File: config.mk
export PLATFORM = ihp-sg13g2
export DESIGN_NAME = pilha_lifo
export DESIGN_NICKNAME = d
export VERILOG_FILES = /design/src/rtl/pilha_lifo_pkg.sv /design/src/rtl/pilha_mem.sv /design/src/rtl/pilha_lifo.sv
export SDC_FILE = /design/constraint.sdc
export NUM_CORES = 1
export LEC_CHECK = 0
export ABC_AREA = 0
export BUFFER_PORTS_ARGS = -buffer_cell sg13g2_buf_2
export CORE_MARGIN = 25
export CORE_UTILIZATION = 50
export CTS_CLUSTER_DIAMETER = 40
export DETAILED_ROUTE_END_ITERATION = 8
export GPL_ROUTABILITY_DRIVEN = 0
export GPL_TIMING_DRIVEN = 1
export PLACE_DENSITY_LB_ADDON = 0.12
export SYNTH_ARGS = -nofsm -noshare
export SYNTH_HDL_FRONTEND = slang
export SYNTH_HIERARCHICAL = 1
export SYNTH_SLANG_ARGS = --single-unit
File: constraint.sdc
create_clock -name clock -period 1.94 [get_ports clock]
set_input_delay 0.194 -clock clock [delete_from_list [all_inputs] [get_ports clock]]
set_output_delay 0.194 -clock clock [all_outputs]
set_load 0.05 [all_outputs]
File: src/rtl/pilha_lifo_pkg.sv
// Processor-wide stack definitions: command encodings, default geometry and
// the handshake FSM state codes shared by the operand stack and its users.
package pilha_lifo_pkg;

    localparam int STK_DATA_W = 16;
    localparam int STK_DEPTH  = 16;

    localparam logic [1:0] STK_NOP     = 2'b00;
    localparam logic [1:0] STK_PUSH    = 2'b01;
    localparam logic [1:0] STK_POP     = 2'b10;
    localparam logic [1:0] STK_REPLACE = 2'b11;

    localparam logic [1:0] S_IDLE = 2'd0;
    localparam logic [1:0] S_EXEC = 2'd1;
    localparam logic [1:0] S_DONE = 2'd2;

endpackage

File: src/rtl/pilha_mem.sv
// Stack storage: DEPTH x DATA_W register file, one synchronous write port and
// one asynchronous read port. Kept separate so a RAM macro can replace it.
module pilha_mem #(
    parameter int DATA_W = 16,
    parameter int DEPTH  = 16,
    parameter int AW     = 4
) (
    input  logic              clk_i,
    input  logic              we_i,
    input  logic [AW-1:0]     waddr_i,
    input  logic [DATA_W-1:0] wdata_i,
    input  logic [AW-1:0]     raddr_i,
    output logic [DATA_W-1:0] rdata_o
);

    logic [DATA_W-1:0] mem_q [DEPTH];

    always_ff @(posedge clk_i) begin
        if (we_i) begin
            mem_q[waddr_i] <= wdata_i;
        end
    end

    assign rdata_o = mem_q[raddr_i];

endmodule

File: src/rtl/pilha_lifo.sv
// Hardware operand stack with a req/ack command handshake (IDLE->EXEC->DONE),
// registered pop data, combinational top-of-stack and sticky error flags.
module pilha_lifo
    import pilha_lifo_pkg::*;
#(
    parameter int DATA_W = STK_DATA_W,
    parameter int DEPTH  = STK_DEPTH,
    parameter int PTR_W  = 5
) (
    input  logic              clock,
    input  logic              reset,
    input  logic              req,
    input  logic [1:0]        op,
    input  logic [DATA_W-1:0] data_in,
    input  logic              clear_err,
    output logic              ready,
    output logic              ack,
    output logic [DATA_W-1:0] data_out,
    output logic [DATA_W-1:0] top,
    output logic [PTR_W-1:0]  count,
    output logic              empty,
    output logic              full,
    output logic              overflow,
    output logic              underflow
);

    localparam int AW = $clog2(DEPTH);

    logic [1:0]        state_q, state_d;
    logic [1:0]        op_q;
    logic [DATA_W-1:0] data_q;
    logic [PTR_W-1:0]  count_q, count_d;
    logic [DATA_W-1:0] dout_q, dout_d;
    logic              ovf_q, ovf_d;
    logic              udf_q, udf_d;

    logic              exec;
    logic              mem_we;
    logic [AW-1:0]     push_idx;
    logic [AW-1:0]     top_idx;
    logic [DATA_W-1:0] rd_data;

    assign empty = (count_q == '0);
    assign full  = (count_q == PTR_W'(DEPTH));
    assign exec  = (state_q == S_EXEC);

    // When count==DEPTH the low bits wrap to 0, so the top index (low bits - 1)
    // still lands on DEPTH-1; the push index is never used in that case.
    assign push_idx = count_q[AW-1:0];
    assign top_idx  = count_q[AW-1:0] - AW'(1);

    assign mem_we = exec && (((op_q == STK_PUSH) && !full) ||
                             ((op_q == STK_REPLACE) && !empty));

    pilha_mem #(
        .DATA_W (DATA_W),
        .DEPTH  (DEPTH),
        .AW     (AW)
    ) u_mem (
        .clk_i   (clock),
        .we_i    (mem_we),
        .waddr_i ((op_q == STK_PUSH) ? push_idx : top_idx),
        .wdata_i (data_q),
        .raddr_i (top_idx),
        .rdata_o (rd_data)
    );

    always_comb begin
        state_d = state_q;
        case (state_q)
            S_IDLE:  if (req) state_d = S_EXEC;
            S_EXEC:  state_d = S_DONE;
            S_DONE:  state_d = S_IDLE;
            default: state_d = S_IDLE;
        endcase
    end

    // clear_err is applied first so a same-cycle error sets the flag anyway.
    always_comb begin
        count_d = count_q;
        dout_d  = dout_q;
        ovf_d   = clear_err ? 1'b0 : ovf_q;
        udf_d   = clear_err ? 1'b0 : udf_q;
        if (exec) begin
            case (op_q)
                STK_PUSH: begin
                    if (full) ovf_d = 1'b1;
                    else      count_d = count_q + PTR_W'(1);
                end
                STK_POP: begin
                    if (empty) begin
                        dout_d = '0;
                        udf_d  = 1'b1;
                    end else begin
                        dout_d  = rd_data;
                        count_d = count_q - PTR_W'(1);
                    end
                end
                STK_REPLACE: begin
                    if (empty) udf_d = 1'b1;
                end
                default: ;
            endcase
        end
    end

    always_ff @(posedge clock or negedge reset) begin
        if (!reset) begin
            state_q <= S_IDLE;
            op_q    <= STK_NOP;
            data_q  <= '0;
            count_q <= '0;
            dout_q  <= '0;
            ovf_q   <= 1'b0;
            udf_q   <= 1'b0;
        end else begin
            state_q <= state_d;
            count_q <= count_d;
            dout_q  <= dout_d;
            ovf_q   <= ovf_d;
            udf_q   <= udf_d;
            if ((state_q == S_IDLE) && req) begin
                op_q   <= op;
                data_q <= data_in;
            end
        end
    end

    assign ready     = (state_q == S_IDLE);
    assign ack       = (state_q == S_DONE);
    assign data_out  = dout_q;
    assign top       = empty ? '0 : rd_data;
    assign count     = count_q;
    assign overflow  = ovf_q;
    assign underflow = udf_q;

endmodule

Word level (Yosys, flattened, before mapping) --
Memories as Yosys holds them, arrays and structs flattened. Index checks and enable logic that the tools add are counted.
Storage, ports and cells: output and inout port bits 43, word-level logic and storage cells 50, flip-flop bits (word level) 43, memories 1, bits of input ports 22, bits in writable memories 256
Cells by class: reductions and logical operators 13, muxes and demuxes 17, add/subtract/negate cells 3, equal/unequal tests 9
Memory list:
- u_mem.mem_q | words 16, width 16, read ports 1, clocked after Yosys merged registers in 0, write ports 1, RTL line pilha_mem.sv:16 | logic [DATA_W-1:0] mem_q [DEPTH];
Operators by type and width (count):
- two-way mux 16 bit | 1
- two-way mux 1 bit | 10
- two-way mux 5 bit | 2
- case mux 5 bit (2 select lines) | 1
- equality test 2 bit (second input constant) | 3
- != test 2 bit (second input constant) | 3
- adder 5 x 1 -> 5 bit (second input constant) | 1
- equality test 5 bit (second input constant) | 1
- logical NOT 5 bit | 1
- subtractor 5 x 1 -> 5 bit (second input constant) | 1
- equality test 2 x 1 -> 1 bit (second input constant) | 2
- logical AND 1 bit | 4
- two-way mux 4 bit | 1
- case mux 2 bit (2 select lines) | 1
- AND reduction 4 bit | 1
- subtractor 4 x 1 -> 4 bit (second input constant) | 1
- logical NOT 1 bit | 2
- logical NOT 2 bit | 1
- two-way mux 2 bit | 1
- AND reduction 2 bit | 1
- nonzero test 2 bit | 1
- OR reduction 2 bit | 1
- logical OR 1 bit | 1

Logic depth before layout (Yosys ltp) --
Gate-level depths: netlist of the first run.
depth after elaboration 7, depth in mapped cells 10, depth with buffers taken out 7

Hierarchy --
Netlist of the first run, hierarchy kept.
By module, submodules not included:
- pilha_mem | instances 1, cells an instance 740, area an instance 21758.9 um^2
- pilha_lifo | instances 1, cells an instance 177, area an instance 3746.7 um^2

Worst setup path before layout of the first run --
Ideal clock, no wire load.
path kind reg-to-reg, start register count_q[1], in the netlist count[1], end register dout_q[10], in the netlist data_out[10], cell stages (with the launch flop) 11, period minus slack after synthesis 1.908 ns, required time 1.817 ns, path slack 0.032 ns, arrival time 1.784 ns, path through dfrbpq_1 > buf_1 > nor2_1 > xnor2_1 > buf_4 > buf_4 > mux4_1 > a22oi_1 > nand2_1 > and2_1 > mux2_1
On the way: longest elaborated chain between the ends 3, elaborated cells between the ends (all ways) 4, those cells by class add/sub: 1; mux: 1; reduce/logical: 1; memory: 1
Ends and longest elaborated chain:
- from (decl) | RTL line pilha_lifo.sv:32 | logic [PTR_W-1:0] count_q, count_d;
- from (signal assigned) | RTL line pilha_lifo.sv:118 | count_q <= count_d;
- subtractor 4 x 1 -> 4 bit | RTL line pilha_lifo.sv:50 | assign top_idx = count_q[AW-1:0] - AW'(1);
- net top_idx[2] | RTL line pilha_lifo.sv:40 | logic [AW-1:0] top_idx;
- memory (16 x 16 bit)
- net rd_data[10] | RTL line pilha_lifo.sv:41 | logic [DATA_W-1:0] rd_data;
- two-way mux 16 bit
- net top[10] | RTL line pilha_lifo.sv:19 | output logic [DATA_W-1:0] top,
- to (signal assigned) | RTL line pilha_lifo.sv:119 | dout_q <= dout_d;
- to (decl) | RTL line pilha_lifo.sv:33 | logic [DATA_W-1:0] dout_q, dout_d;
The timed path passes the listed nets, and every way through them passes these cells. A chain may end at the register's enable or synchronous reset.

Final worst setup path of the first run --
start register count_q[2], in the netlist count[2], end output top[0]
On the way: longest elaborated chain between the ends 3, elaborated cells between the ends (all ways) 4, those cells by class add/sub: 1; mux: 1; reduce/logical: 1; memory: 1
Ends and longest elaborated chain:
- subtractor 4 x 1 -> 4 bit | RTL line pilha_lifo.sv:50
- net top_idx[3] | RTL line pilha_lifo.sv:40
- memory (16 x 16 bit)
- net rd_data[0] | RTL line pilha_lifo.sv:41
- two-way mux 16 bit | RTL line pilha_lifo.sv:132 | assign top = empty ? '0 : rd_data;
- to (decl) | RTL line pilha_lifo.sv:19
The timed path passes the listed nets, and every way through them passes these cells.

==> results of run 1 <==
-- worst reg2reg max path, delay by kind of cell, from the launching register on --
kind	cells	stage delay (ps)
simple gates	4	490
mux	1	160
buf+inv	8	720
xor+xnor	1	130
flops	1	200
-- where the power goes --
part | internal (mW) | switching [mW]
logic | 5.48 | 3.96
clock network | 6.45 | 2.48
registers | 11.5 | 0.836
-- stage by stage --
stage          hold slack (ps)  std cells  instance area, sq um
3_3_place_gp               280       1287                 27900
2_1_floorplan              276       1172                 27400
4_1_cts                   21.6       1461                 33300
6_report                  57.2       1485                 33700
5_1_grt                   38.7       1485                 33700
3_5_place_dp               284       1287                 27900
-- how the worst max path moves through the flow --
stage	start	endpoint	slack, ps	depth (start not counted)
finish	count[2]	top[0]	-70	10
global route	count[1]	top[5]	-200	10
CTS	count[0]	top[0]	-110	9
detailed placement	count[1]	top[5]	-240	8
global placement	count[2]	top[9]	-220	8
floorplan	count[1]	data_out[10]	30	10
-- synthesized netlist by cell type, types with 2 or more instances --
| cell type | n | area (sq um) |
|---|---|---|
| nand3b_1 | 5 | 63.5 |
| nor3_2 | 3 | 49.0 |
| nor2_1 | 16 | 116 |
| a22oi_1 | 33 | 358 |
| nor2_2 | 2 | 21.8 |
| buf_8 | 26 | 613 |
| buf_2 | 4 | 36.3 |
| nor2b_1 | 6 | 54.4 |
| mux2_1 | 278 | 5040 |
| nand2b_2 | 3 | 43.5 |
| nand3_1 | 6 | 54.4 |
| xnor2_1 | 7 | 102 |
| nor4_1 | 2 | 21.8 |
| a221oi_1 | 2 | 29.0 |
| a21oi_1 | 4 | 36.3 |
| nand2b_1 | 7 | 63.5 |
| nand2_1 | 22 | 160 |
| nand4_1 | 2 | 21.8 |
| o21ai_1 | 8 | 72.6 |
| xor2_1 | 2 | 29.0 |
| and2_1 | 18 | 163 |
| inv_1 | 6 | 32.7 |
| buf_1 | 48 | 348 |
| buf_4 | 13 | 189 |
| dfrbpq_1 | 299 | 14600 |
| buf_16 | 7 | 318 |
| mux4_1 | 64 | 2440 |
| mux2_2 | 13 | 259 |
| nor3_1 | 5 | 45.4 |
-- state kept, by name, summed over array words and instances (netlist names) --
| signal | count |
|---|---|
| u_mem/mem_q | 256 |
| data_out | 16 |
| data_q | 16 |
| count | 5 |
| op_q | 2 |
| state_q | 2 |
| overflow | 1 |
| underflow | 1 |
-- placed cells by master (no fill, tap or decap), types with 12 or more instances in the layout --
master	synthesis	layout
inv_1	6	17
dfrbpq_1	299	296
and2_2	0	18
a22oi_1	33	33
buf_2	4	83
tiehi	1	256
mux2_2	13	13
dlygate4sd3_1	0	19
buf_4	13	13
nand2_1	22	12
buf_8	26	51
buf_1	48	125
inv_2	1	14
mux2_1	278	278
buf_16	7	92
mux4_1	64	64
-- layout make-up --
class,count,area (sq um),area share (%)
inverters,7,39.9,0.118
repair buffers,294,3650,10.8
clock inverters,28,198,0.586
multi-input cells,512,9440,28.0
clock buffers,89,3880,11.5
flip-flops and latches,299,14700,43.4
tie cells,256,1860,5.51
-- cell families after synthesis --
family	after synthesis	share of synthesized area, %
AOI/OAI and AO/OA	48	1.99
other	1	0.0285
buffers and inverters	105	6.05
muxes	355	30.4
DFF	299	57.4
and+or+nand+nor	100	3.63
xor gates and xnor gates	9	0.512
-- timing repair --
action,CTS,global route
hold endpoints to repair,20,0
resized for setup,96,45
setup buffers,38,27
pin swaps,33,28
hold buffers,19,0
endpoints found under the setup margin,33,175
-- layer usage --
layer | routed length, microns | track usage [%]
Metal5 | 0 | 0
Metal4 | 649 | 0.0561
Metal3 | 22100 | 13.9
Metal2 | 25200 | 19.4
==> metrics.md, run 1 <==
| Metric | Value |
|---|---|
| Synthesized cell area | `0.0255 sq mm` |
| Pin count of the biggest net entering global routing | `17` |
| Power Total | `30.7 mW` |
| Worst Path Buf+Inv | `4` |
| Failing checks | `max-fanout violations, negative setup slack` |
| Worst Hold End | `state_q[0]` |
| Synth-to-Final Area Change | `32.2%` |
| First-pass GRT wire length | `just over 70000 microns` |
| Post-synth top flop | `dfrbpq_1` |
| CTS HTree Levels | `4` |
| Share of post-route cells with drive strength above 1 | `21.7%` |
| Least-Margin Pin Slew | `331 ps` |
| Crit Reg-Reg Endpoint | `u_mem/mem_q[8][10]` |
| Crit-path leading delay family | `simple AND/OR/NAND/NOR gates` |
| Max-fanout violation count | `1` |
| Avg Vias per Cell | `5.78` |
| Pwr/cell area | `911 mW/mm^2` |
| Initial Utilization | `50.8%` |
| Final Cycle Share | `104%` |
| Die Y | `between 200 and 300 microns` |
| Critical Path AT | `~1800 ps` |
| Antenna violations before repair | `0` |
| Mapped Avg Cell Area | `27.8 sq um` |
| Final Slew Violations | `0` |
| Final worst slack | `-73.4 ps` |
| Worst hold path type | `primary input to flip-flop` |
| Die Area | `0.0761 sq mm` |
| Global route overflow | `0` |
| RSZ-0062 raised after global routing | `yes` |
| I/O Buffers | `64` |
| Cells after Synth | `917` |
| Synthesis warning total | `4` |
| CTS Buf Count | `78` |
| Worst VDD drop | `0.0219 V` |
| Crit Path Class | `flip-flop to primary output` |
| Fmax | `497 MHz` |
| Drt pass-1 iters | `6` |
| Clock Latency Late Sink | `390 ps` |
| Crit-path max FO | `7` |
| FILL cells | `2114` |
| Hold path startpoint | `req` |
| Core area | `0.0502 sq mm` |
| Max clock buf depth | `3` |
| R2R Setup Slk | `100 ps` |
| Final WL | `47900 microns` |
| Worst slack at placement | `-239 ps` |
| 1st-iter DRT viols | `308` |
| Outcome | `complete, but fails checks` |
| Final count of negative-setup-slack endpoints | `14` |
| CP required | `~1800 ps` |
| R2R depth | `14` |
| Leakage | `roughly 1400 nW` |
| Setup crit start kind | `flip-flop` |
| Post-layout util | `between 60% and 70%` |
| Crit path cell chain | `nor3_2 > xor2_1 > buf_1 > nor2_2 > buf_8 > buf_1 > a22oi_1 > nand2_2 > and2_2 > buf_8` |
| Slowest CP cell | `xor2_1` |
| Vias | `8577` |
| DR DRC count | `0` |
| CTS sink cnt | `approximately 300` |
| DP HPWL | `roughly 34000 microns` |
| TritonCTS clock tree | `done` |
| Largest stage delay on the critical path | `about 220 ps` |
| Die width | `~280 microns` |
| Routed Antenna Nets | `0` |
| Boundary pin count | `between 60 and 70` |
| Max_slew headroom | `86.8%` |
| Sequential area share after synthesis | `between 50% and 60%` |
| Worst-path clk slew | `20 ps` |
| Tap Cells | `0` |
| Setup crit end kind | `primary output` |
| # diodes | `0` |
| Final Hold Viols | `0` |
| Worst reg2reg path startpoint | `count[0]` |
| Period minus WS final | `2010 ps` |
| Number of global-route vias before repair | `9480` |
| Max Cap Violations | `0` |
| Clock root cell | `buf_8` |
| Yosys cell types | `35` |
| Final net count | `1470` |
| All-layer global routing usage | `8.21%` |
| Drt wl/cell | `32.2 microns` |
| Setup_tns | `-501 ps` |
| Site Rows | `between 50 and 60` |
| Layout Skew | `10.6 ps` |
| Synthesized flop and latch total | `299` |
| WHS Path Cells | `3` |
Power figures use the tool's default switching activity.
==> run 2, diff against run 1 <==
- SKIP_CTS_REPAIR_TIMING: unset -> 1
==> run 2 against run 1 <==
The flow still finishes with violations (max-fanout violations, negative setup slack). Power down 0.96%. Combinational power down 3.1%. Clock power about the same. Sequential cell count unchanged. Non-clock buffer count down 26. Utilization down 0.73 points. Critical path type unchanged.
==> metrics.md, run 2 (synthesis gave the netlist of run 1 again) <==
| Metric | Value |
|---|---|
| Worst-path clk slew | `20 ps` |
| Largest register by flop count | `u_mem/mem_q` |
| RSZ-0062 raised after global routing | `yes` |
| Setup crit end kind | `primary output` |
| R2R Setup Slk | `130 ps` |
| Largest register FFs | `around 260` |
| Number of global-route vias before repair | `9176` |
| Least-Margin Pin Slew | `318 ps` |
| CTS sink cnt | `299` |
| 1st-iter DRT viols | `between 200 and 300` |
| Drt pass-1 iters | `4` |
| Worst reg2reg path startpoint | `state_q[1]` |
| Synth-to-Final Area Change | `30.8%` |
| DR DRC count | `0` |
| # diodes | `0` |
| Fmax | `around 480 MHz` |
| I/O Buffers | `64` |
| Max_slew headroom | `87.3%` |
| CTS HTree Levels | `4` |
| Failing checks | `max-fanout violations, negative setup slack` |
| DP HPWL | `33900 microns` |
| Avg Vias per Cell | `5.76` |
| Leakage | `~1400 nW` |
| Power Total | `30.4 mW` |
| Core area | `around 0.05 sq mm` |
| Max clock buf depth | `3` |
| Routed Antenna Nets | `0` |
| R2R depth | `8` |
| Crit Path Class | `flip-flop to primary output` |
| WHS Path Cells | `3` |
| Setup crit start kind | `flip-flop` |
| Worst hold path type | `primary input to flip-flop` |
| Period minus WS final | `2070 ps` |
| Vias | `approximately 8400` |
| Outcome | `complete, but fails checks` |
| Final count of negative-setup-slack endpoints | `16` |
| Tap Cells | `0` |
| Share of post-route cells with drive strength above 1 | `20.6%` |
| Most frequent cells in the layout | `296 x dfrbpq_1, 278 x mux2_1, 256 x tiehi` |
| Worst Hold End | `state_q[0]` |
| Fin Hold WS | `about 57 ps` |
| Boundary pin count | `65` |
| Final Cycle Share | `107%` |
| Layout Skew | `9.80 ps` |
| Finished Layout Cells | `1459` |
| Crit Reg-Reg Endpoint | `u_mem/mem_q[0][14]` |
| Max-fanout violation count | `1` |
| TritonCTS clock tree | `done` |
| Crit-path max FO | `7` |
| Final worst slack | `-132 ps` |
| Critical Path AT | `1880 ps` |
| Placed cells | `1287` |
| Site Rows | `59` |
| Final net count | `1444` |
| Max Cap Violations | `0` |
| Global route overflow | `0` |
| Drt wl/cell | `32.4 microns` |
| Final WL | `47300 microns` |
| Die Area | `0.0761 sq mm` |
| Pin count of the biggest net entering global routing | `17` |
| Worst VDD drop | `0.0185 V` |
| Antenna violations before repair | `0` |
| Final Slew Violations | `0` |
| Pwr/cell area | `between 900 and 1000 mW/mm^2` |
| First-pass GRT wire length | `69900 microns` |
| Die Y | `276 microns` |
| Final Hold Viols | `0` |
| Hold path startpoint | `req` |
| Clock Latency Late Sink | `390 ps` |
| Clock root cell | `buf_8` |
| CP required | `1750 ps` |
| All-layer global routing usage | `between 8 and 9%` |
| Die width | `276 microns` |
| CTS Buf Count | `78` |
| Initial Utilization | `50.8%` |
| Commonest non-fill, non-tap cell in the layout | `dfrbpq_1` |
==> run 2: cell count changes in the layout (fill, tap and decap cells not counted) <==
cell      before  now
buf_1        125  112
buf_2         83   74
buf_8         51   46
and2_1         0    3
and2_2        18   15
buf_4         13   16
nor2_1        11   14
nor2_2         7    4
buf_16        92   90
nand2_1       12   13
nand2_2       10    9
nand2b_1       6    7
nand2b_2       4    3
==> run 2: layout make-up <==
class                      count  area (sq um)
multi-input combinational    512          9410
inverter                       7          39.9
clock inverter                28           198
clock buffer                  89          3880
fill                        2153         16800
timing repair buffer         268          3310
sequential                   299         14700
tie                          256          1860
==> run 2: critical path: stages, from the launching register on <==
cell,delay [ps]
dfrbpq_2,210
nor3_2,170
xor2_1,250
buf_1,130
nor2_2,40
buf_8,100
buf_1,70
a22oi_1,190
nand2_2,100
and2_2,120
buf_8,90
==> run 2: worst max-delay path by stage <==
| stage | from | to | slack, ps |
|---|---|---|---|
| 2_1_floorplan | count[1] | data_out[10] | 30 |
| 3_3_place_gp | count[2] | top[9] | -220 |
| 4_1_cts | count[1] | top[5] | -670 |
| 5_1_grt | count[1] | top[0] | -280 |
| 6_report | count[1] | top[0] | -130 |
| 3_5_place_dp | count[1] | top[5] | -240 |
==> run 2: where the power goes <==
group | switching [mW] | internal, mW
Clock | 2.48 | 6.45
Sequential | 0.839 | 11.5
Combinational | 3.86 | 5.29
Total | 7.18 | 23.3
==> run 2: stage by stage <==
step	worst slack (ps)	utilization, %	setup TNS, ps	cell area [sq um]
after floorplan	32.2	-	0	27400
after global placement	-224	55.6	-2720	27900
after detailed placement	-239	55.6	-2790	27900
after CTS	-668	63.8	-10810	32000
after global routing	-281	66.4	-3780	33400
final	-132	66.4	-1220	33400
==> run 2: metal layers <==
layer / routed length [microns] / vias to the layer above / track usage (%)
Metal2: 25000 / 3897 / 18.8
Metal3: 22000 / 55 / 13.7
Metal1: - / 4458 / -
Metal5: 0 / - / 0
Metal4: 251 / 0 / 0
==> run 3, diff against run 2 <==
- SYNTH_HIERARCHICAL: 1 -> unset
==> run 3 against run 2 <==
Power down 0.82%. The run ends with max-fanout violations unresolved. Count of clock-buffer cells in the layout rose by 7. First-iteration DRC count is 99% higher. Hold slack improved by 48 ps. Largest cell class unchanged. Combinational power shrank 4.5%. Sequential cell count is the same. Critical path depth unchanged. Utilization rose by 0.91 points.
==> metrics.md, run 3 <==
| Metric | Value |
|---|---|
| Outcome | `complete, but fails checks` |
| Failing checks | `max-fanout violations` |
| Vias | `9770` |
| RSZ-0062 raised after global routing | `yes` |
| Slowest CP cell | `nand4_1` |
| Area used by multi-input combinational logic | `0.00985 sq mm` |
| Synth top area share | `roughly 57%` |
| Drt wl/cell | `33.5 microns` |
| Setup crit start kind | `flip-flop` |
| Die Area | `0.0770 sq mm` |
| Synth top area cells | `dfrbpq_1 57%, mux2_1 22%, mux4_1 2.9%` |
| Synthesized flop and latch total | `between 200 and 300` |
| Mapped Avg Cell Area | `~23 sq um` |
| TritonCTS clock tree | `done` |
| CTS Buf Count | `76` |
| Largest register by flop count | `u_mem.mem_q` |
| Max-fanout violation count | `1` |
| Clock Latency Late Sink | `400 ps` |
| Most frequent cells in the layout | `311 x mux2_1, 296 x dfrbpq_1, 256 x tiehi` |
| Commonest non-fill, non-tap cell in the layout | `mux2_1` |
| Post-synth top flop | `dfrbpq_1` |
| Crit-path leading delay family | `simple AND/OR/NAND/NOR gates` |
| I/O Buffers | `64` |
| Final worst slack | `20.5 ps` |
| Fmax | `between 500 and 600 MHz` |
| Routed Antenna Nets | `0` |
| Drt pass-1 iters | `5` |
| Worst-path clk slew | `approximately 20 ps` |
| Leakage | `1340 nW` |
| Number of global-route vias before repair | `approximately 10000` |
| Setup crit end kind | `flip-flop` |
| Boundary pin count | `65` |
| Yosys cell types | `37` |
| All-layer global routing usage | `9.27%` |
| Crit Path Class | `flip-flop to flip-flop` |
| Most instantiated cells after synthesis | `311 x mux2_1, 299 x dfrbpq_1, 56 x buf_1` |
| DR DRC count | `0` |
| Antenna violations before repair | `0` |
| Site Rows | `between 50 and 60` |
| Worst Path Buf+Inv | `4` |
| Max_slew headroom | `83.7%` |
| Pin count of the biggest net entering global routing | `17` |
| Least-Margin Pin Slew | `~410 ps` |
| Core area | `0.0505 sq mm` |
| # diodes | `0` |
| Die width | `about 280 microns` |
| Largest register FFs | `around 260` |
| Final Slew Violations | `0` |
| Final Hold Viols | `0` |
| CTS sink cnt | `299` |
| Sequential cell area | `0.0147 sq mm` |
| Worst slack at placement | `72.5 ps` |
| Largest stage delay on the critical path | `340 ps` |
| Placed Area | `0.0284 sq mm` |
| Tap Cells | `0` |
| 1st-iter DRT viols | `587` |
| Synthesis warning total | `1` |
| Sequential area share after synthesis | `~57%` |
| Initial Utilization | `51.2%` |
| Cells after Synth | `1106` |
| Worst hold path type | `primary input to async pin` |
| Final Cycle Share | `between 90% and 100%` |
| Period minus WS final | `around 1900 ps` |
| Die Y | `277 microns` |
| CTS HTree Levels | `4` |
| Final Cell Area | `0.0340 sq mm` |
| Crit path cell chain | `buf_1 > buf_1 > nor4_2 > buf_2 > nand2_1 > nand4_1 > nand2b_2 > nor2b_1 > buf_2 > mux2_1` |
| Max clock buf depth | `3` |
| Critical Path AT | `2190 ps` |
| CP required | `2210 ps` |
| First-pass GRT wire length | `approximately 80000 microns` |
| Worst VDD drop | `0.0129 V` |
| FILL cells | `2199` |
| Share of post-route cells with drive strength above 1 | `between 10% and 20%` |
| Final net count | `about 1600` |
| Final WL | `55400 microns` |
| Area leader, netlist | `dfrbpq_1` |
| Final count of negative-setup-slack endpoints | `0` |
| Avg Vias per Cell | `slightly below 6` |
| Synthesized cell area | `around 0.026 sq mm` |
| Most numerous cell in the Yosys netlist | `mux2_1` |
| Synth-to-Final Area Change | `31.6%` |
| Max Cap Violations | `0` |
| Clock root cell | `buf_8` |
| Crit-path max FO | `8` |
| Pwr/cell area | `887 mW/mm^2` |
| Global route overflow | `0` |
| DP HPWL | `39500 microns` |
| Layout Skew | `roughly 13 ps` |
-- run 3: routing by layer --
| metal | wire [microns] | up-vias | global-route usage [%] |
|---|---|---|---|
| Metal5 | 7 | - | 0 |
| Metal3 | 25600 | 212 | 15.7 |
| Metal4 | 1300 | 2 | 0.0781 |
| Metal2 | 28500 | 4592 | 21.9 |
| Metal1 | - | 4964 | - |
-- run 3: report_power, final --
group,internal (mW),total [mW],switching [mW]
sequential,11.3,12.1,0.810
clock,6.79,9.37,2.58
combinational,4.33,8.74,4.41
total,22.4,30.2,7.80
-- run 3: path summary, 6_finish.rpt --
kind	start	end	cells past startpoint	slack (ps)
max	count[0]	u_mem.mem_q[7][0]	10	20
min	reset	data_out[12]	1	100
max reg2reg	count[0]	u_mem.mem_q[7][0]	10	20
min reg2reg	data_out[9]	data_out[9]	2	280
max in group asynchronous	reset	count[0]	3	1340
min in group clock	req	state_q[0]	3	110
-- run 3: cell families (layout without fill, tap and decap cells) --
family	after synthesis	count (layout)	synth area share, %
AOI/OAI and AO/OA	124	124	5.07
xor gates and xnor gates	10	10	0.561
buffers and inverters	129	423	5.71
DFF	299	299	56.6
muxes	331	331	24.8
other	1	256	0.0281
and+or+nand+nor	212	212	7.22
-- run 3: worst reg2reg max path, stage by stage (launching register included) --
cell	delay, ps
dfrbpq_2	220
buf_1	100
buf_1	80
nor4_2	50
buf_2	110
nand2_1	40
nand4_1	340
nand2b_2	230
nor2b_1	180
buf_2	240
mux2_1	210
-- run 3: final cells by class --
cell class | instances | area share, %
inverters | 16 | 0.272
tie cells | 256 | 5.46
repair buffers | 287 | 9.69
clock buffers | 96 | 12.0
multi-input cells | 677 | 28.9
flip-flops and latches | 299 | 43.1
clock inverters | 24 | 0.555
-- run 3: per-stage QoR --
step / total power, mW / setup TNS [ps] / hold WS, ps / util, % / cells
after floorplan: 17.2 / 0 / 276 / - / 1361
after global placement: 19.3 / 0 / 274 / 56.1 / 1467
after detailed placement: 19.4 / 0 / 275 / 56.1 / 1467
after CTS: 28.8 / -4190 / -67.8 / 64.6 / 1587
after global routing: 31.3 / -1170 / 82.8 / 67.3 / 1655
final: 30.2 / 0 / 105 / 67.3 / 1655
